## src/rtl/controller_imem_scrubber_if.sv

```systemverilog
// rtl/controller_imem_scrubber_if.sv - host bus and instruction-RAM port bundle for the scrubber
// The slave modport is the scrubber's view; master is the host/RAM environment.
interface controller_imem_scrubber_if #(
  parameter int ADDR_W = 13
);
  logic [ADDR_W-1:0] host_address;
  logic              host_read;
  logic              host_write;
  logic [31:0]       host_writedata;
  logic [3:0]        host_byteenable;
  logic              host_waitrequest;
  logic [31:0]       host_readdata;
  logic              host_readdatavalid;

  logic [ADDR_W-1:0] mem_address;
  logic              mem_chipselect;
  logic              mem_write;
  logic              mem_debugaccess;
  logic [31:0]       mem_writedata;
  logic [3:0]        mem_byteenable;
  logic [31:0]       mem_readdata;

  modport slave (
    input  host_address, host_read, host_write, host_writedata, host_byteenable,
    output host_waitrequest, host_readdata, host_readdatavalid,
    output mem_address, mem_chipselect, mem_write, mem_debugaccess,
    output mem_writedata, mem_byteenable,
    input  mem_readdata
  );

  modport master (
    output host_address, host_read, host_write, host_writedata, host_byteenable,
    input  host_waitrequest, host_readdata, host_readdatavalid,
    input  mem_address, mem_chipselect, mem_write, mem_debugaccess,
    input  mem_writedata, mem_byteenable,
    output mem_readdata
  );
endinterface

```

## src/rtl/controller_imem_scrubber.sv

```systemverilog
// rtl/controller_imem_scrubber.sv - instruction-RAM checksum scrubber sharing the RAM port with a host
// Host has priority on the port; the scanner is forced through after STARVE_LIMIT denials.
module controller_imem_scrubber #(
  parameter int ADDR_W       = 13,
  parameter int STARVE_LIMIT = 8
) (
  input  logic                        clk,
  input  logic                        reset,
  controller_imem_scrubber_if.slave   bus,
  input  logic                        start,
  output logic                        busy,
  output logic                        done,
  output logic [31:0]                 checksum
);
  localparam int SW = $clog2(STARVE_LIMIT + 1) < 1 ? 1 : $clog2(STARVE_LIMIT + 1);
  localparam logic [ADDR_W-1:0] LAST_ADDR = '1;

  typedef enum logic [1:0] {IDLE, SCAN, DRAIN} state_t;

  state_t            state_q, state_d;
  logic [ADDR_W-1:0] scan_addr_q, scan_addr_d;
  logic [SW-1:0]     starve_q, starve_d;
  logic [31:0]       acc_q, acc_d;
  logic [31:0]       checksum_q, checksum_d;
  logic              done_q, done_d;
  logic              rdv_q, rdv_d;
  logic              scan_rd_q, scan_rd_d;

  logic host_req;
  logic host_grant;
  logic scan_issue;

  // Gating with reset keeps the RAM port quiet for the whole time reset is held.
  assign host_req   = bus.host_read | bus.host_write;
  assign host_grant = host_req && !reset &&
                      !((state_q == SCAN) && (starve_q == SW'(STARVE_LIMIT)));
  assign scan_issue = (state_q == SCAN) && !host_grant && !reset;

  always_ff @(posedge clk or posedge reset) begin
    if (reset) begin
      state_q     <= IDLE;
      scan_addr_q <= '0;
      starve_q    <= '0;
      acc_q       <= '0;
      checksum_q  <= '0;
      done_q      <= 1'b0;
      rdv_q       <= 1'b0;
      scan_rd_q   <= 1'b0;
    end else begin
      state_q     <= state_d;
      scan_addr_q <= scan_addr_d;
      starve_q    <= starve_d;
      acc_q       <= acc_d;
      checksum_q  <= checksum_d;
      done_q      <= done_d;
      rdv_q       <= rdv_d;
      scan_rd_q   <= scan_rd_d;
    end
  end

  always_comb begin
    state_d     = state_q;
    scan_addr_d = scan_addr_q;
    starve_d    = starve_q;
    checksum_d  = checksum_q;
    done_d      = 1'b0;
    rdv_d       = host_grant && bus.host_read && !bus.host_write;
    scan_rd_d   = scan_issue;
    acc_d       = scan_rd_q ? acc_q + bus.mem_readdata : acc_q;

    case (state_q)
      IDLE: begin
        if (start) state_d = SCAN;
      end
      SCAN: begin
        if (scan_issue) begin
          scan_addr_d = scan_addr_q + ADDR_W'(1);
          starve_d    = '0;
          if (scan_addr_q == LAST_ADDR) state_d = DRAIN;
        end else if (host_grant) begin
          starve_d = starve_q + SW'(1);
        end
      end
      DRAIN: begin
        // The last word's data lands this cycle; fold it straight into the result.
        state_d     = IDLE;
        checksum_d  = acc_q + bus.mem_readdata;
        done_d      = 1'b1;
        acc_d       = '0;
        scan_addr_d = '0;
        starve_d    = '0;
      end
      default: state_d = IDLE;
    endcase
  end

  always_comb begin
    bus.mem_address     = '0;
    bus.mem_chipselect  = 1'b0;
    bus.mem_write       = 1'b0;
    bus.mem_debugaccess = 1'b0;
    bus.mem_writedata   = '0;
    bus.mem_byteenable  = '0;
    if (host_grant) begin
      bus.mem_address     = bus.host_address;
      bus.mem_chipselect  = 1'b1;
      bus.mem_write       = bus.host_write;
      bus.mem_debugaccess = bus.host_write;
      bus.mem_writedata   = bus.host_writedata;
      bus.mem_byteenable  = bus.host_byteenable;
    end else if (scan_issue) begin
      bus.mem_address     = scan_addr_q;
      bus.mem_chipselect  = 1'b1;
      bus.mem_byteenable  = 4'hF;
    end
  end

  assign bus.host_waitrequest   = host_req && !host_grant;
  assign bus.host_readdata      = bus.mem_readdata;
  assign bus.host_readdatavalid = rdv_q;
  assign busy                   = (state_q != IDLE);
  assign done                   = done_q;
  assign checksum               = checksum_q;
endmodule

```

## src/flat_wrapper.sv

```systemverilog
// flat-port wrapper written by rule: the top's interface ports become plain ports
module controller_imem_scrubber_flat 
#(
  parameter int ADDR_W       = 13,
  parameter int STARVE_LIMIT = 8
)
  (clk, reset, start, busy, done, checksum, bus_host_address, bus_host_read, bus_host_write, bus_host_writedata, bus_host_byteenable, bus_host_waitrequest, bus_host_readdata, bus_host_readdatavalid, bus_mem_address, bus_mem_chipselect, bus_mem_write, bus_mem_debugaccess, bus_mem_writedata, bus_mem_byteenable, bus_mem_readdata);
  controller_imem_scrubber_if #(.ADDR_W(ADDR_W)) bus_i ();
  input  logic clk;
  input  logic reset;
  input  logic start;
  output logic busy;
  output logic done;
  output logic [31:0] checksum;
  input wire logic [$bits(bus_i.host_address)-1:0] bus_host_address;
  input wire logic [$bits(bus_i.host_read)-1:0] bus_host_read;
  input wire logic [$bits(bus_i.host_write)-1:0] bus_host_write;
  input wire logic [$bits(bus_i.host_writedata)-1:0] bus_host_writedata;
  input wire logic [$bits(bus_i.host_byteenable)-1:0] bus_host_byteenable;
  output wire logic [$bits(bus_i.host_waitrequest)-1:0] bus_host_waitrequest;
  output wire logic [$bits(bus_i.host_readdata)-1:0] bus_host_readdata;
  output wire logic [$bits(bus_i.host_readdatavalid)-1:0] bus_host_readdatavalid;
  output wire logic [$bits(bus_i.mem_address)-1:0] bus_mem_address;
  output wire logic [$bits(bus_i.mem_chipselect)-1:0] bus_mem_chipselect;
  output wire logic [$bits(bus_i.mem_write)-1:0] bus_mem_write;
  output wire logic [$bits(bus_i.mem_debugaccess)-1:0] bus_mem_debugaccess;
  output wire logic [$bits(bus_i.mem_writedata)-1:0] bus_mem_writedata;
  output wire logic [$bits(bus_i.mem_byteenable)-1:0] bus_mem_byteenable;
  input wire logic [$bits(bus_i.mem_readdata)-1:0] bus_mem_readdata;
  assign bus_i.host_address = bus_host_address;
  assign bus_i.host_read = bus_host_read;
  assign bus_i.host_write = bus_host_write;
  assign bus_i.host_writedata = bus_host_writedata;
  assign bus_i.host_byteenable = bus_host_byteenable;
  assign bus_host_waitrequest = bus_i.host_waitrequest;
  assign bus_host_readdata = bus_i.host_readdata;
  assign bus_host_readdatavalid = bus_i.host_readdatavalid;
  assign bus_mem_address = bus_i.mem_address;
  assign bus_mem_chipselect = bus_i.mem_chipselect;
  assign bus_mem_write = bus_i.mem_write;
  assign bus_mem_debugaccess = bus_i.mem_debugaccess;
  assign bus_mem_writedata = bus_i.mem_writedata;
  assign bus_mem_byteenable = bus_i.mem_byteenable;
  assign bus_i.mem_readdata = bus_mem_readdata;
  controller_imem_scrubber #(.ADDR_W(ADDR_W), .STARVE_LIMIT(STARVE_LIMIT)) u_core (.clk(clk), .reset(reset), .bus(bus_i), .start(start), .busy(busy), .done(done), .checksum(checksum));
endmodule
```

## config.mk

```make
export PLATFORM = ihp-sg13g2
export DESIGN_NAME = controller_imem_scrubber_flat
export DESIGN_NICKNAME = d
export VERILOG_FILES = /design/src/rtl/controller_imem_scrubber_if.sv /design/src/rtl/controller_imem_scrubber.sv /design/src/flat_wrapper.sv
export SDC_FILE = /design/constraint.sdc
export NUM_CORES = 1
export LEC_CHECK = 0
export BUFFER_PORTS_ARGS = -buffer_cell sg13g2_buf_4
export CAP_MARGIN = 20
export CELL_PAD_IN_SITES_DETAIL_PLACEMENT = 1
export CELL_PAD_IN_SITES_GLOBAL_PLACEMENT = 2
export CORE_MARGIN = 17
export CORE_UTILIZATION = 32
export DETAILED_ROUTE_END_ITERATION = 12
export PLACE_DENSITY = 0.77
export SYNTH_ARGS = -nofsm -noshare
export SYNTH_HDL_FRONTEND = slang
export SYNTH_SLANG_ARGS = --single-unit
```

## constraint.sdc

```tcl
create_clock -name clk -period 3.7 [get_ports clk]
set_input_delay 0.555 -clock clk [delete_from_list [all_inputs] [get_ports clk]]
set_output_delay 0.555 -clock clk [all_outputs]
set_load 0.005 [all_outputs]
```

# Word level (Yosys, flattened, before mapping)
# Index checks and enable logic that the tools add are counted.
# Widths: inputs -> output; s select.
# word_totals
word_cells	59
in_bits	86
out_inout_bits	120
register_bits	86
# classes
bitwise	1
n_addsub	3
eq_ne	8
muxes	20
reduce_logical	19
# ops
operator	count
$mux 32	3
$mux 13	3
$add 32x32->32	1
$pmux 13 s2	1
$mux 4	4
$add 13x1->13 const B	1
$eq 13x13->1 const B	1
$logic_and 1x1->1	8
$pmux 4 s2	1
$mux 2	3
$reduce_bool 2->1	3
$add 4x1->4 const B	1
$eq 4x4->1 const B	1
$logic_not 1->1	4
$mux 1	4
$ne 2x2->1 const B	2
$pmux 2 s2	1
$reduce_and 2->1	2
$ne 3x1->1 const B	1
$reduce_and 3->1	1
$eq 2x1->1 const B	1
$eq 2x2->1 const B	1
$logic_not 2->1	1
$ne 2x1->1 const B	1
$or 1x1->1	1

# Depth between registers and ports, before layout
# Gate-level depths: netlist of the first run.
# logic_depth
depth_word	9
depth_mapped	17
mapped_depth_nobuf	14

# Least setup slack after synthesis of the first run
# Ideal clock, no wire load.
# synth_timing
path_kind	input-to-output
from	in reset
to	out bus_mem_address[0]
path_slack_ps	215
stages	6
arrival_time_ps	2930
n_path_buf	1
required_ps	3145
path_cell_list	inv_1 nand2_1 nor2_1 buf_1 a22oi_1 inv_1
# synth_via
elab_chain_cells	8
# synth_rtl
element	line_no	source
start, declared	flat_wrapper.sv:10	input logic reset;
$logic_not 1->1 (*)	controller_imem_scrubber.sv:35, controller_imem_scrubber.sv:37	
$logic_and 1x1->1 (2 in a row)	controller_imem_scrubber.sv:35	assign host_grant = host_req && !reset &&
$logic_not 1->1	controller_imem_scrubber.sv:37	assign scan_issue = (state_q == SCAN) && !host_grant && !reset;
$logic_and 1x1->1	controller_imem_scrubber.sv:37	
$logic_and 1x1->1 (*)	controller_imem_scrubber.sv:37	
named net u_core.scan_issue	controller_imem_scrubber.sv:31	logic scan_issue;
$mux 13 (*)	controller_imem_scrubber.sv:111	end else if (scan_issue) begin
$mux 13 (*)	controller_imem_scrubber.sv:104	if (host_grant) begin
end, declared	flat_wrapper.sv:23	output wire logic [$bits(bus_i.mem_address)-1:0] bus_mem_address;
# The timed path passes the listed nets; every way through them passes the cells marked *.

# Final worst setup path of the first run
# layout_timing
from	in bus_mem_readdata[1]
to	reg u_core.checksum_q[28], in the netlist u_core.checksum[28]
# layout_via
elab_chain_cells	1
# layout_rtl
element	line_no	source
start, declared	flat_wrapper.sv:29	input wire logic [$bits(bus_i.mem_readdata)-1:0] bus_mem_readdata;
$add 32x32->32	controller_imem_scrubber.sv:87	checksum_d = acc_q + bus.mem_readdata;
end signal, assigned	controller_imem_scrubber.sv:54	checksum_q <= checksum_d;
end, declared	controller_imem_scrubber.sv:24	logic [31:0] checksum_q, checksum_d;
# No other way between the ends.
# A chain may end at the register's enable or synchronous reset.

==> results of run 1 <==
-- worst max-delay path: cells and delay by family --
family / cells / cell delay [ns]
buf+inv: 1 / 0.08
simple gates: 7 / 1.03
compound gates: 7 / 1.07
-- final timing paths --
kind,startpoint,end,slack (ns)
worst max register to register,u_core.acc_q[1]$_DFFE_PP0P_,u_core.checksum[28]$_DFFE_PP0P_,1.23
worst min register to register,u_core.checksum[21]$_DFFE_PP0P_,u_core.checksum[21]$_DFFE_PP0P_,0.28
worst min-delay path,u_core.checksum[21]$_DFFE_PP0P_,u_core.checksum[21]$_DFFE_PP0P_,0.28
max in group asynchronous,reset,u_core.checksum[25]$_DFFE_PP0P_,2.19
worst max-delay path,bus_mem_readdata[1],u_core.checksum[28]$_DFFE_PP0P_,1.16
min in group asynchronous,reset,u_core.bus.host_readdatavalid$_DFF_PP0_,0.51
-- cells in the mapped netlist --
cell type / number
sg13g2_dfrbpq_1: 86
sg13g2_nor2_1: 78
sg13g2_xnor2_1: 72
sg13g2_buf_1: 70
sg13g2_nand2_1: 70
sg13g2_o21ai_1: 67
sg13g2_and2_1: 49
sg13g2_inv_1: 39
sg13g2_xor2_1: 37
sg13g2_nand3_1: 34
sg13g2_a21oi_1: 28
sg13g2_nor2b_1: 24
sg13g2_nand4_1: 18
sg13g2_a21o_1: 17
sg13g2_a22oi_1: 11
sg13g2_buf_2: 8
sg13g2_nand2b_1: 8
sg13g2_nor4_1: 7
sg13g2_or2_1: 7
sg13g2_a221oi_1: 6
sg13g2_and3_1: 6
sg13g2_buf_8: 6
sg13g2_and4_1: 5
sg13g2_buf_4: 5
sg13g2_nor3_1: 5
sg13g2_mux2_1: 4
sg13g2_nand3b_1: 2
sg13g2_or3_1: 2
sg13g2_inv_2: 1
sg13g2_inv_4: 1
sg13g2_nor2_2: 1
sg13g2_nor2b_2: 1
sg13g2_nor3_2: 1
sg13g2_or4_1: 1
-- cell families (layout without fill, tap and decap cells) --
logic type,after synthesis,count (layout),share of synthesized area
buffers and inverters,130,320,0.0938
AND/OR/NAND/NOR,319,319,0.252
AO/OA/AOI/OAI,129,129,0.117
multiplexers,4,4,0.00664
flip-flops,86,86,0.385
XOR/XNOR,109,109,0.145
-- flip-flops by register name (all words and copies together), names as in the netlist --
signal,cells
u_core.scan_rd_q,1
u_core.acc_q,32
u_core.scan_addr_q,13
u_core.bus.host_readdatavalid,1
u_core.done,1
u_core.starve_q,4
u_core.state_q,2
u_core.checksum,32
-- power breakdown --
| group | switching [mW] | internal [mW] |
|---|---|---|
| Clock | 0.306 | 0.655 |
| Combinational | 0.596 | 0.591 |
| Sequential | 0.207 | 1.49 |
-- through the flow --
| stage | hold slack, ns | area, um^2 | instances | total power, mW | utilization |
|---|---|---|---|---|---|
| 6_report | 0.283 | 14300 | 967 | 3.84 | 0.426 |
| 5_1_grt | 0.300 | 14300 | 967 | 4.09 | 0.426 |
| 4_1_cts | 0.289 | 14300 | 967 | 3.88 | 0.426 |
| 3_5_place_dp | 0.279 | 13500 | 940 | 2.90 | 0.402 |
| 3_3_place_gp | 0.275 | 13500 | 940 | 2.88 | 0.402 |
| 2_1_floorplan | 0.260 | 10900 | 777 | 2.67 | - |
-- layer usage --
metal | GRT usage | up-vias
Metal5 | 0 | -
Metal3 | 0.121 | 25
Metal4 | 0 | 0
Metal2 | 0.183 | 2504
Metal1 | - | 2947
-- area by class of cell --
cell class                 instances  area, um^2  share of cell area
inverter                          41         230              0.0162
clock inverter                    10        54.4             0.00382
multi-input combinational        561        5690               0.399
timing repair buffer             252        3320               0.233
clock buffer                      17         749              0.0526
sequential                        86        4210               0.296
-- cells in the final DEF, fill, tap and decap left out, types with 2 or more instances in the layout --
cell / instances
sg13g2_nand2b_1: 8
sg13g2_xor2_1: 37
sg13g2_dfrbpq_1: 86
sg13g2_a221oi_1: 6
sg13g2_and2_1: 49
sg13g2_a22oi_1: 11
sg13g2_inv_1: 49
sg13g2_xnor2_1: 72
sg13g2_mux2_1: 4
sg13g2_nor2_1: 78
sg13g2_nand4_1: 18
sg13g2_buf_4: 205
sg13g2_nand3b_1: 2
sg13g2_o21ai_1: 67
sg13g2_buf_16: 16
sg13g2_nand3_1: 34
sg13g2_a21o_1: 17
sg13g2_or2_1: 7
sg13g2_a21oi_1: 28
sg13g2_or3_1: 2
sg13g2_nor2b_1: 24
sg13g2_nor3_1: 5
sg13g2_buf_1: 47
sg13g2_and3_1: 6
sg13g2_and4_1: 5
sg13g2_nand2_1: 70
sg13g2_nor4_1: 7
==> Implementation_results.wiki, run 1 <==
{| class="wikitable"
! Metric !! Value
|-
| Result of the run || finished with violations
|-
| Violated checks || max-fanout violations
|-
| Synthesis-to-finish area growth || 30.4%
|-
| Final hold violation count || 0
|-
| Placer Congestion || 0.584
|-
| PnR worst setup slack || 1.16 ns
|-
| Class of the tightest hold or removal check || flip-flop to flip-flop
|-
| Number of port buffers || 205
|-
| Max stage delay on crit path || 0.29 ns
|-
| Share of cells above drive strength 1 || 0.235
|-
| Wire length the detailed router placed on Metal2 || 14,200 um
|-
| Buffer cell driving the clock tree root || sg13g2_buf_8
|-
| Clock edge transition at the registers on the reported setup and hold paths || 0.03 ns
|-
| TritonCTS clock tree || built
|-
| RSZ-0062 raised after global routing || false
|-
| Netlist cell types || 34
|-
| Instance count of the mapped netlist || 777
|-
| Slew of the pin with the lowest slew margin || 0.334 ns
|-
| Sink Count || 86
|-
| Worst R2R Path Depth || 14
|-
| Post-route fraction of the period consumed by the critical path || 0.687
|-
| Post-CTS setup buffer count || 0
|-
| Uppermost metal layer occupied by signal nets || Metal4
|-
| Post-route clock skew || 0.00785 ns
|-
| Synth Net Count || 863
|-
| Max-slew violation count || 0
|-
| DRT iter0 DRCs || 149
|-
| Path type of the worst setup path || primary input to flip-flop
|-
| Clock latency on the worst-skew pair || 0.30 ns
|-
| Total iterations of the first detailed-routing run || 4
|-
| Metal3 wirelength from detailed routing || 11,800 um
|-
| Maximum number of pins on one net before global-route repair || 17
|-
| Req. time, crit path || 3.88 ns
|-
| DR vias || 5,476
|-
| Sum of net half-perimeters after detailed placement || 22,000 um
|-
| DR WL Metal4 || 288 um
|-
| Die area || 47,900 um^2
|-
| Number of antenna repair diodes || 0
|-
| Final wirelength || 26,300 um
|-
| Inserted tap cell count || 0
|-
| Number of placement rows || 48
|-
| Post-synthesis cell type with the largest combined area || sg13g2_dfrbpq_1
|-
| Top cells by area in the synthesized netlist || sg13g2_dfrbpq_1 39%, sg13g2_xnor2_1 9.6%, sg13g2_o21ai_1 5.6%
|-
| Max Fanout on Critical Path || 5
|-
| Type of origin of the critical path || primary input
|-
| Maximum number of buffers from clock root to sink || 2
|-
| Number of global-route vias before repair || 6,126
|-
| Drt via density || 5.66
|-
| Mean instance size in the synthesized netlist || 14.1 um^2
|-
| Hold Path Stages || 2
|-
| Synth Warn # || 1
|-
| Remaining number of nets flagged by the antenna check after routing || 0
|-
| Final setup vio count || 0
|-
| Chain of cells forming the critical path || buf_4, a22oi_1, or3_1, o21ai_1, nand4_1, o21ai_1, o21ai_1, nand4_1, nand3_1, a22oi_1, o21ai_1, nand3_1, nand4_1, a21o_1, nand4_1
|-
| Boundary pin count || 206
|-
| Core Area || 33,400 um^2
|-
| Final worst path period need || 2.54 ns
|-
| Worst voltage drop across the vdd grid || 2.39 mV
|-
| Die boundary width || 219 um
|-
| Height of the die || 219 um
|-
| Remaining global-route overflow || 0
|-
| CTS buffer count || 17
|-
| First-pass GRT wire length || 41,600 um
|-
| Overall Global Routing Usage || 0.0745
|-
| Pins over their fanout limit || 1
|-
| Arrival time reported for the critical path endpoint || 2.72 ns
|-
| Portion of the post-synthesis area used by sequential elements || 0.385
|-
| Fillcell total || 2,373
|-
| Hold bufs inserted after CTS || 0
|-
| Slowest stage cell on the critical path || sg13g2_nand4_1
|-
| Leakage power || 1220 nW
|-
| Post-synthesis register bit count || 86
|-
| Routed wirelength normalized by instance count || 27.2 um
|-
| Final net count || 1,045
|-
| Total number of H-tree levels || 4
|-
| Setup total negative slack || 0 ns
|-
| Max Cap Violations || 0
|-
| Resized cells post-CTS || 0
|-
| Total power per unit cell area || 270 nW/um^2
|-
| Area of the mapped netlist || 10,900 um^2
|-
| Antenna violations before repair || 0
|-
| DRC || 0
|-
| Relative slew slack || 0.867
|-
| Max Freq || 393 MHz
|-
| Starting Density || 0.327
|-
| Pre-CTS setup slack || 0.840 ns
|-
| Area share of the leading cell type in the synthesized netlist || 0.385
|-
| Critical Path End Type || flip-flop
|}
Note: power is estimated with default switching activity, not from simulation.
==> inputs of run 2 (changes only) <==
- CORE_UTILIZATION: 32 -> 29
- PLACE_DENSITY: 0.77 -> 0.74
- clock period: 3.7 -> 2.2 ns (I/O delays scaled with it)
==> run 2 against run 1 <==
Compared with the run above:
- the flow finishes with violations (max-fanout violations, negative setup slack)
- non-clock buffer count increased by 96
- sequential share of layout area decreased by 1.5 points
- hold slack got worse by 0.073 ns
- clock power up 69%
==> Implementation_results.wiki, run 2 (synthesized netlist as in run 1, its figures left out) <==
{| class="wikitable"
! Metric !! Value
|-
| Result of the run || finished with violations
|-
| Violated checks || max-fanout violations, negative setup slack
|-
| RSZ-0062 raised after global routing || true
|-
| Sink Count || 86 (unchanged)
|-
| Buffer cell driving the clock tree root || sg13g2_buf_8
|-
| Slowest stage cell on the critical path || sg13g2_nand4_1
|-
| Number of placement rows || 50 (+4.2%)
|-
| Max Fanout on Critical Path || 4 (-1)
|-
| Setup total negative slack || -0.0468 ns (-0.0468 ns)
|-
| Buffering stage count on the worst path with inverters included || 1 (unchanged)
|-
| Max stage delay on crit path || 0.21 ns (-0.08 ns)
|-
| Most frequent cells in the layout || 206 x sg13g2_buf_4, 134 x sg13g2_buf_1, 80 x sg13g2_dfrbpq_1, 75 x sg13g2_nor2_1, 72 x sg13g2_xnor2_1
|-
| Combinational share of power || 0.355 (+0.046)
|-
| Maximum number of pins on one net before global-route repair || 17 (unchanged)
|-
| DRT iter0 DRCs || 151 (+1.3%)
|-
| Critical Path End Type || flip-flop
|-
| Wire length the detailed router placed on Metal2 || 14,400 um (+1.5%)
|-
| Number of port buffers || 205 (unchanged)
|-
| Req. time, crit path || 2.37 ns (-1.51 ns)
|-
| Power dissipated by switching net loads || 2.01 mW (+81%)
|-
| Clock latency on the worst-skew pair || 0.31 ns (about the same)
|-
| Total number of H-tree levels || 4 (unchanged)
|-
| Post-route fraction of the period consumed by the critical path || 1.02
|-
| Arrival time reported for the critical path endpoint || 2.41 ns (-0.31 ns)
|-
| Post-Route Utilization || 0.412 (-0.0141)
|-
| Remaining global-route overflow || 0 (unchanged)
|-
| Fillcell total || 2,667 (+12%)
|-
| Die area || 52,000 um^2 (+8.7%)
|-
| Overall Global Routing Usage || 0.0704 (-0.00405)
|-
| Max Freq || 446 MHz
|-
| PnR worst setup slack || -0.0433 ns (-1.20 ns)
|-
| Drt via density || 5.41 (-4.5%)
|-
| Top Family by Delay on Critical Path || simple AND/OR/NAND/NOR gates
|-
| Class of the tightest hold or removal check || primary input to flip-flop
|-
| Relative slew slack || 0.892 (+0.0255)
|-
| Number of global-route vias before repair || 6,505 (+6.2%)
|-
| Chain of cells forming the critical path || xnor2_1, nor2_2, a221oi_1, and2_1, o21ai_1, o21ai_1, nand4_1, nand3_1, a22oi_1, o21ai_1, nand3_1, buf_2, nand4_1, a21o_1, nand4_1
|-
| Remaining number of nets flagged by the antenna check after routing || 0 (unchanged)
|-
| Pins over their fanout limit || 1 (unchanged)
|-
| Final worst path period need || 2.24 ns
|-
| Metal3 wirelength from detailed routing || 12,900 um (+9.4%)
|-
| Sum of net half-perimeters after detailed placement || 22,800 um (+3.5%)
|-
| Cell-internal power || 4.82 mW (+77%)
|-
| First-pass GRT wire length || 42,800 um (+2.7%)
|-
| Placer Congestion || 0.597 (+2.3%)
|-
| Type of origin of the critical path || flip-flop
|-
| Final hold violation count || 0 (unchanged)
|-
| Clock edge transition at the registers on the reported setup and hold paths || 0.03 ns (about the same)
|-
| Max Cap Violations || 0 (unchanged)
|-
| Hold bufs inserted after CTS || 0 (unchanged)
|-
| TritonCTS clock tree || built
|-
| Maximum number of buffers from clock root to sink || 2 (unchanged)
|-
| Routed wirelength normalized by instance count || 25.8 um (-5.2%)
|-
| Slew of the pin with the lowest slew margin || 0.270 ns (-0.0639 ns)
|-
| Commonest non-fill, non-tap cell in the layout || sg13g2_buf_4
|-
| Antenna violations before repair || 0 (unchanged)
|-
| Die boundary width || 228 um (+4.3%)
|-
| DR vias || 5,746 (+4.9%)
|-
| Final wirelength || 27,400 um (+4.2%)
|-
| Final Hold Slack || 0.210 ns (-0.0732 ns)
|-
| Boundary pin count || 206 (unchanged)
|-
| Total power per unit cell area || 453 nW/um^2 (+68%)
|-
| Height of the die || 228 um (+4.3%)
|-
| DR WL Metal4 || 87 um (-70%)
|-
| Starting Density || 0.299 (-0.0279)
|-
| CTS buffer count || 17 (unchanged)
|-
| Total area of sequential cells || 4220 um^2 (+0.26%)
|-
| Core Area || 36,600 um^2 (+9.3%)
|-
| Final setup vio count || 2 (+2)
|-
| Footprint of the multi-input gates || 5750 um^2 (+1.1%)
|-
| Path type of the worst setup path || flip-flop to flip-flop
|-
| Inserted tap cell count || 0 (unchanged)
|-
| Synthesis-to-finish area growth || 37.9%
|-
| Total iterations of the first detailed-routing run || 4 (unchanged)
|-
| Worst voltage drop across the vdd grid || 6.25 mV (+160%)
|-
| Post-route clock skew || 0.0137 ns (+0.00584 ns)
|-
| Final net count || 1,141 (+9.2%)
|-
| Fraction of power spent switching nets || 0.294 (+0.00497)
|-
| Number of antenna repair diodes || 0 (unchanged)
|-
| Relative contribution of the clock network to total power || 0.238 (-0.012)
|-
| Share of cells above drive strength 1 || 0.241 (+0.00608)
|-
| DRC || 0 (unchanged)
|-
| Max-slew violation count || 0 (unchanged)
|-
| Relative contribution of sequential cells to total power || 0.407 (-0.034)
|-
| Leakage power || 1350 nW (+11%)
|}
-- run 2: changes by cell type in the layout (fill, tap and decap cells not counted), sizes merged --
cell  delta
buf     +96
-- run 2: power groups by stage --
| stage | registers (mW) | logic [mW] | clock network (mW) |
|---|---|---|---|
| finish | 2.78 | 2.42 | 1.63 |
| CTS | 2.78 | 2.38 | 1.67 |
| global route | 2.82 | 2.72 | 1.74 |
| global placement | 2.79 | 2.30 | 0 |
| floorplan | 2.62 | 1.86 | 0 |
| detailed placement | 2.79 | 2.33 | 0 |
-- run 2: layout make-up --
| cell class | instances | area share |
|---|---|---|
| clock buffers | 17 | 0.0497 |
| clock inverters | 10 | 0.00361 |
| inverters | 41 | 0.0158 |
| multi-input cells | 561 | 0.382 |
| flip-flops and latches | 86 | 0.280 |
| repair buffers | 348 | 0.269 |
-- run 2: per-stage QoR --
stage	instances	power (mW)	setup WS, ns	instance area (um^2)
2_1_floorplan	777	4.48	0.0536	10900
3_3_place_gp	1024	5.08	-0.200	14100
3_5_place_dp	1024	5.12	-0.248	14100
4_1_cts	1055	6.83	0.00617	14900
5_1_grt	1063	7.28	-0.263	15100
6_report	1063	6.83	-0.0433	15100
-- run 2: final timing paths --
check | cells after the start | slack (ns) | end | startpoint
worst min-delay path | 3 | 0.21 | u_core.state_q[0]$_DFFE_PP0P_ | start
min in group asynchronous | 2 | 0.25 | u_core.scan_addr_q[10]$_DFFE_PP0P_ | reset
worst min register to register | 2 | 0.28 | u_core.checksum[31]$_DFFE_PP0P_ | u_core.checksum[31]$_DFFE_PP0P_
worst max-delay path | 15 | -0.04 | u_core.acc_q[28]$_DFFE_PP0P_ | u_core.acc_q[10]$_DFFE_PP0P_
max in group asynchronous | 7 | 0.91 | u_core.checksum[11]$_DFFE_PP0P_ | reset
worst max register to register | 15 | -0.04 | u_core.acc_q[28]$_DFFE_PP0P_ | u_core.acc_q[10]$_DFFE_PP0P_
-- run 2: per-layer routing --
layer | track usage | share of wire
Metal5 | 0 | 0
Metal3 | 0.122 | 0.47
Metal2 | 0.164 | 0.53
Metal4 | 0 | 0.0032
-- run 2: timing repair --
item / CTS / global route
resized for setup: 6 / 17
pin swaps: 17 / 36
endpoints found under the setup margin: 4 / 26
gates cloned: 0 / 0
endpoints found under the hold margin: 0 / 0
setup buffers: 4 / 12
-- run 2: worst reg2reg max path, stage delays in order (launching register included) --
cell and delay (ns):
sg13g2_dfrbpq_2 0.20, sg13g2_xnor2_1 0.17, sg13g2_nor2_2 0.08, sg13g2_a221oi_1 0.19, sg13g2_and2_1 0.13, sg13g2_o21ai_1 0.08, sg13g2_o21ai_1 0.11, sg13g2_nand4_1 0.21
sg13g2_nand3_1 0.11, sg13g2_a22oi_1 0.13, sg13g2_o21ai_1 0.18, sg13g2_nand3_1 0.15, sg13g2_buf_2 0.12, sg13g2_nand4_1 0.06, sg13g2_a21o_1 0.12, sg13g2_nand4_1 0.08
==> inputs of run 3 (changes only) <==
- SKIP_CTS_REPAIR_TIMING: default -> 1
==> run 3 against run 2 <==
Compared with the run above:
- the run ends with max-fanout violations unresolved
- register-to-register slack improved by 0.05 ns
- total power fell by 0.15%
- combinational power about the same
- non-clock buffer count decreased by 3
- highest routed layer unchanged
==> Implementation_results.wiki, run 3 (synthesized netlist as in run 1, its figures left out) <==
{| class="wikitable"
! Metric !! Value
|-
| Final wirelength || 27,300 um (-0.26%)
|-
| Buffer cell driving the clock tree root || sg13g2_buf_8
|-
| Critical Path End Type || flip-flop
|-
| Finished Layout Cells || 1,060 (-0.28%)
|-
| Final net count || 1,138 (-0.26%)
|-
| Die boundary width || 228 um (unchanged)
|-
| Total power per unit cell area || 453 nW/um^2 (about the same)
|-
| Class of the tightest hold or removal check || primary input to flip-flop
|-
| Core Area || 36,600 um^2 (unchanged)
|-
| Commonest non-fill, non-tap cell in the layout || sg13g2_buf_4
|-
| Final setup vio count || 0 (-2)
|-
| Leakage power || 1350 nW (about the same)
|-
| Inserted tap cell count || 0 (unchanged)
|-
| Maximum number of pins on one net before global-route repair || 17 (unchanged)
|-
| Remaining global-route overflow || 0 (unchanged)
|-
| Overall power consumption || 6.82 mW (-0.15%)
|-
| Result of the run || finished with violations
|-
| Overall Global Routing Usage || 0.0702 (-0.000223)
|-
| R2R Path Start || u_core.acc_q[10]$_DFFE_PP0P_
|-
| Height of the die || 228 um (unchanged)
|-
| Metal3 wirelength from detailed routing || 12,900 um (-0.37%)
|-
| RSZ-0062 raised after global routing || true
|-
| PnR worst setup slack || 0.00858 ns (+0.0519 ns)
|-
| Final hold violation count || 0 (unchanged)
|-
| Number of global-route vias before repair || 6,496 (-0.14%)
|-
| Violated checks || max-fanout violations
|-
| Pre-CTS setup slack || -0.248 ns (unchanged)
|-
| Synthesis-to-finish area growth || 37.7%
|-
| Hold worst-path end || u_core.state_q[0]$_DFFE_PP0P_
|-
| Relative slew slack || 0.894 (+0.00145)
|-
| Placer Congestion || 0.597 (unchanged)
|-
| Total number of H-tree levels || 4 (unchanged)
|-
| Path type of the worst setup path || flip-flop to flip-flop
|-
| DRC || 0 (unchanged)
|-
| Final worst path period need || 2.19 ns (-0.0519 ns)
|-
| Share of cells above drive strength 1 || 0.241 (-0.000262)
|-
| Maximum number of buffers from clock root to sink || 2 (unchanged)
|-
| DR vias || 5,710 (-0.63%)
|-
| Drt via density || 5.39 (-0.35%)
|-
| Max Freq || 456 MHz (+2.4%)
|-
| Post-Route Utilization || 0.412 (-0.000496)
|-
| Uppermost metal layer occupied by signal nets || Metal4
|-
| Post-route fraction of the period consumed by the critical path || 0.996 (-0.0236)
|-
| Fin area || 15,100 um^2 (-0.12%)
|-
| Worst Min Path Start || start
|-
| Sink Count || 86 (unchanged)
|-
| Antenna violations before repair || 0 (unchanged)
|-
| Number of placement rows || 50 (unchanged)
|-
| First-pass GRT wire length || 42,600 um (-0.37%)
|-
| Worst R2R Path Depth || 15 (unchanged)
|-
| DRT iter0 DRCs || 137 (-9.3%)
|-
| Number of antenna repair diodes || 0 (unchanged)
|-
| DR WL Metal4 || 53 um (-39%)
|-
| Boundary pin count || 206 (unchanged)
|-
| Critical R2R Capture || u_core.checksum[28]$_DFFE_PP0P_
|-
| TritonCTS clock tree || built
|-
| Type of origin of the critical path || flip-flop
|-
| Number of port buffers || 205 (unchanged)
|-
| Sum of net half-perimeters after detailed placement || 22,800 um (unchanged)
|-
| Slew of the pin with the lowest slew margin || 0.267 ns (-0.00364 ns)
|-
| Req. time, crit path || 2.37 ns (about the same)
|-
| Die area || 52,000 um^2 (unchanged)
|-
| Post-route clock skew || 0.0147 ns (+0.000961 ns)
|-
| Worst voltage drop across the vdd grid || 6.26 mV (+0.13%)
|-
| Max Cap Violations || 0 (unchanged)
|-
| Most frequent cells in the layout || 206 x sg13g2_buf_4, 132 x sg13g2_buf_1, 81 x sg13g2_dfrbpq_1, 76 x sg13g2_nor2_1, 72 x sg13g2_xnor2_1
|-
| Clock latency on the worst-skew pair || 0.31 ns (about the same)
|-
| CTS buffer count || 17 (unchanged)
|-
| Routed wirelength normalized by instance count || 25.8 um (about the same)
|-
| Total iterations of the first detailed-routing run || 4 (unchanged)
|-
| Starting Density || 0.299 (unchanged)
|-
| Clock edge transition at the registers on the reported setup and hold paths || 0.03 ns (about the same)
|-
| Pins over their fanout limit || 1 (unchanged)
|-
| Max Fanout on Critical Path || 5 (+1)
|-
| Remaining number of nets flagged by the antenna check after routing || 0 (unchanged)
|-
| Setup slack of the worst register-to-register path || 0.009 ns (+0.05 ns)
|-
| Max-slew violation count || 0 (unchanged)
|-
| Wire length the detailed router placed on Metal2 || 14,400 um (about the same)
|-
| Hold Path Stages || 3 (unchanged)
|-
| Cells after DPL || 1,024 (unchanged)
|-
| Arrival time reported for the critical path endpoint || 2.36 ns (-0.05 ns)
|-
| Placed cell areas || 14,100 um^2 (unchanged)
|}
[run 3: cell types whose count changed in the layout (fill, tap and decap cells not counted), sizes merged]
cell	previous run	this run
buf	365	362
[run 3: report_power, final]
part | switching, mW | internal, mW
clock network | 0.524 | 1.10
logic | 1.20 | 1.21
registers | 0.272 | 2.51
total | 2.00 | 4.82
[run 3: critical path, stage by stage, from the launching register on]
cell and delay (ns):
sg13g2_dfrbpq_2 0.20, sg13g2_xnor2_1 0.15, sg13g2_nor2_2 0.06, sg13g2_a221oi_1 0.19, sg13g2_buf_1 0.12, sg13g2_and4_1 0.13
sg13g2_o21ai_1 0.10, sg13g2_nand4_1 0.07, sg13g2_nand4_1 0.17, sg13g2_nand3_1 0.07, sg13g2_a22oi_1 0.11, sg13g2_o21ai_1 0.18
sg13g2_nand3_1 0.22, sg13g2_nand4_1 0.09, sg13g2_a21o_1 0.11, sg13g2_nand4_1 0.09
[run 3: routing by layer]
layer,up-vias,global-route usage
Metal5,-,0
Metal1,3145,-
Metal4,0,0
Metal2,2554,0.163
Metal3,11,0.122
[run 3: cell type report]
type	count	area, um^2
fillers	2668	21500
multi-input cells	561	5760
flip-flops and latches	86	4220
repair buffers	345	4030
clock buffers	17	749
inverters	41	238
clock inverters	10	54.4
[run 3: how the worst max path moves through the flow]
| stage | start | slack (ns) | to |
|---|---|---|---|
| finish | u_core.acc_q[10]$_DFFE_PP0P_ | 0.009 | u_core.checksum[28]$_DFFE_PP0P_ |
| global route | u_core.acc_q[10]$_DFFE_PP0P_ | -0.24 | u_core.acc_q[28]$_DFFE_PP0P_ |
| CTS | u_core.acc_q[1]$_DFFE_PP0P_ | -0.08 | u_core.acc_q[28]$_DFFE_PP0P_ |
| detailed placement | bus_mem_readdata[1] | -0.25 | u_core.acc_q[28]$_DFFE_PP0P_ |
| global placement | bus_mem_readdata[19] | -0.20 | u_core.checksum[28]$_DFFE_PP0P_ |
| floorplan | bus_mem_readdata[11] | 0.05 | u_core.checksum[28]$_DFFE_PP0P_ |
[run 3: through the flow]
| stage | hold slack (ns) | TNS [ns] |
|---|---|---|
| finish | 0.210 | 0 |
| global route | 0.182 | -2.02 |
| CTS | 0.184 | -0.211 |
| detailed placement | 0.279 | -2.41 |
| global placement | 0.274 | -1.68 |
| floorplan | 0.260 | 0 |
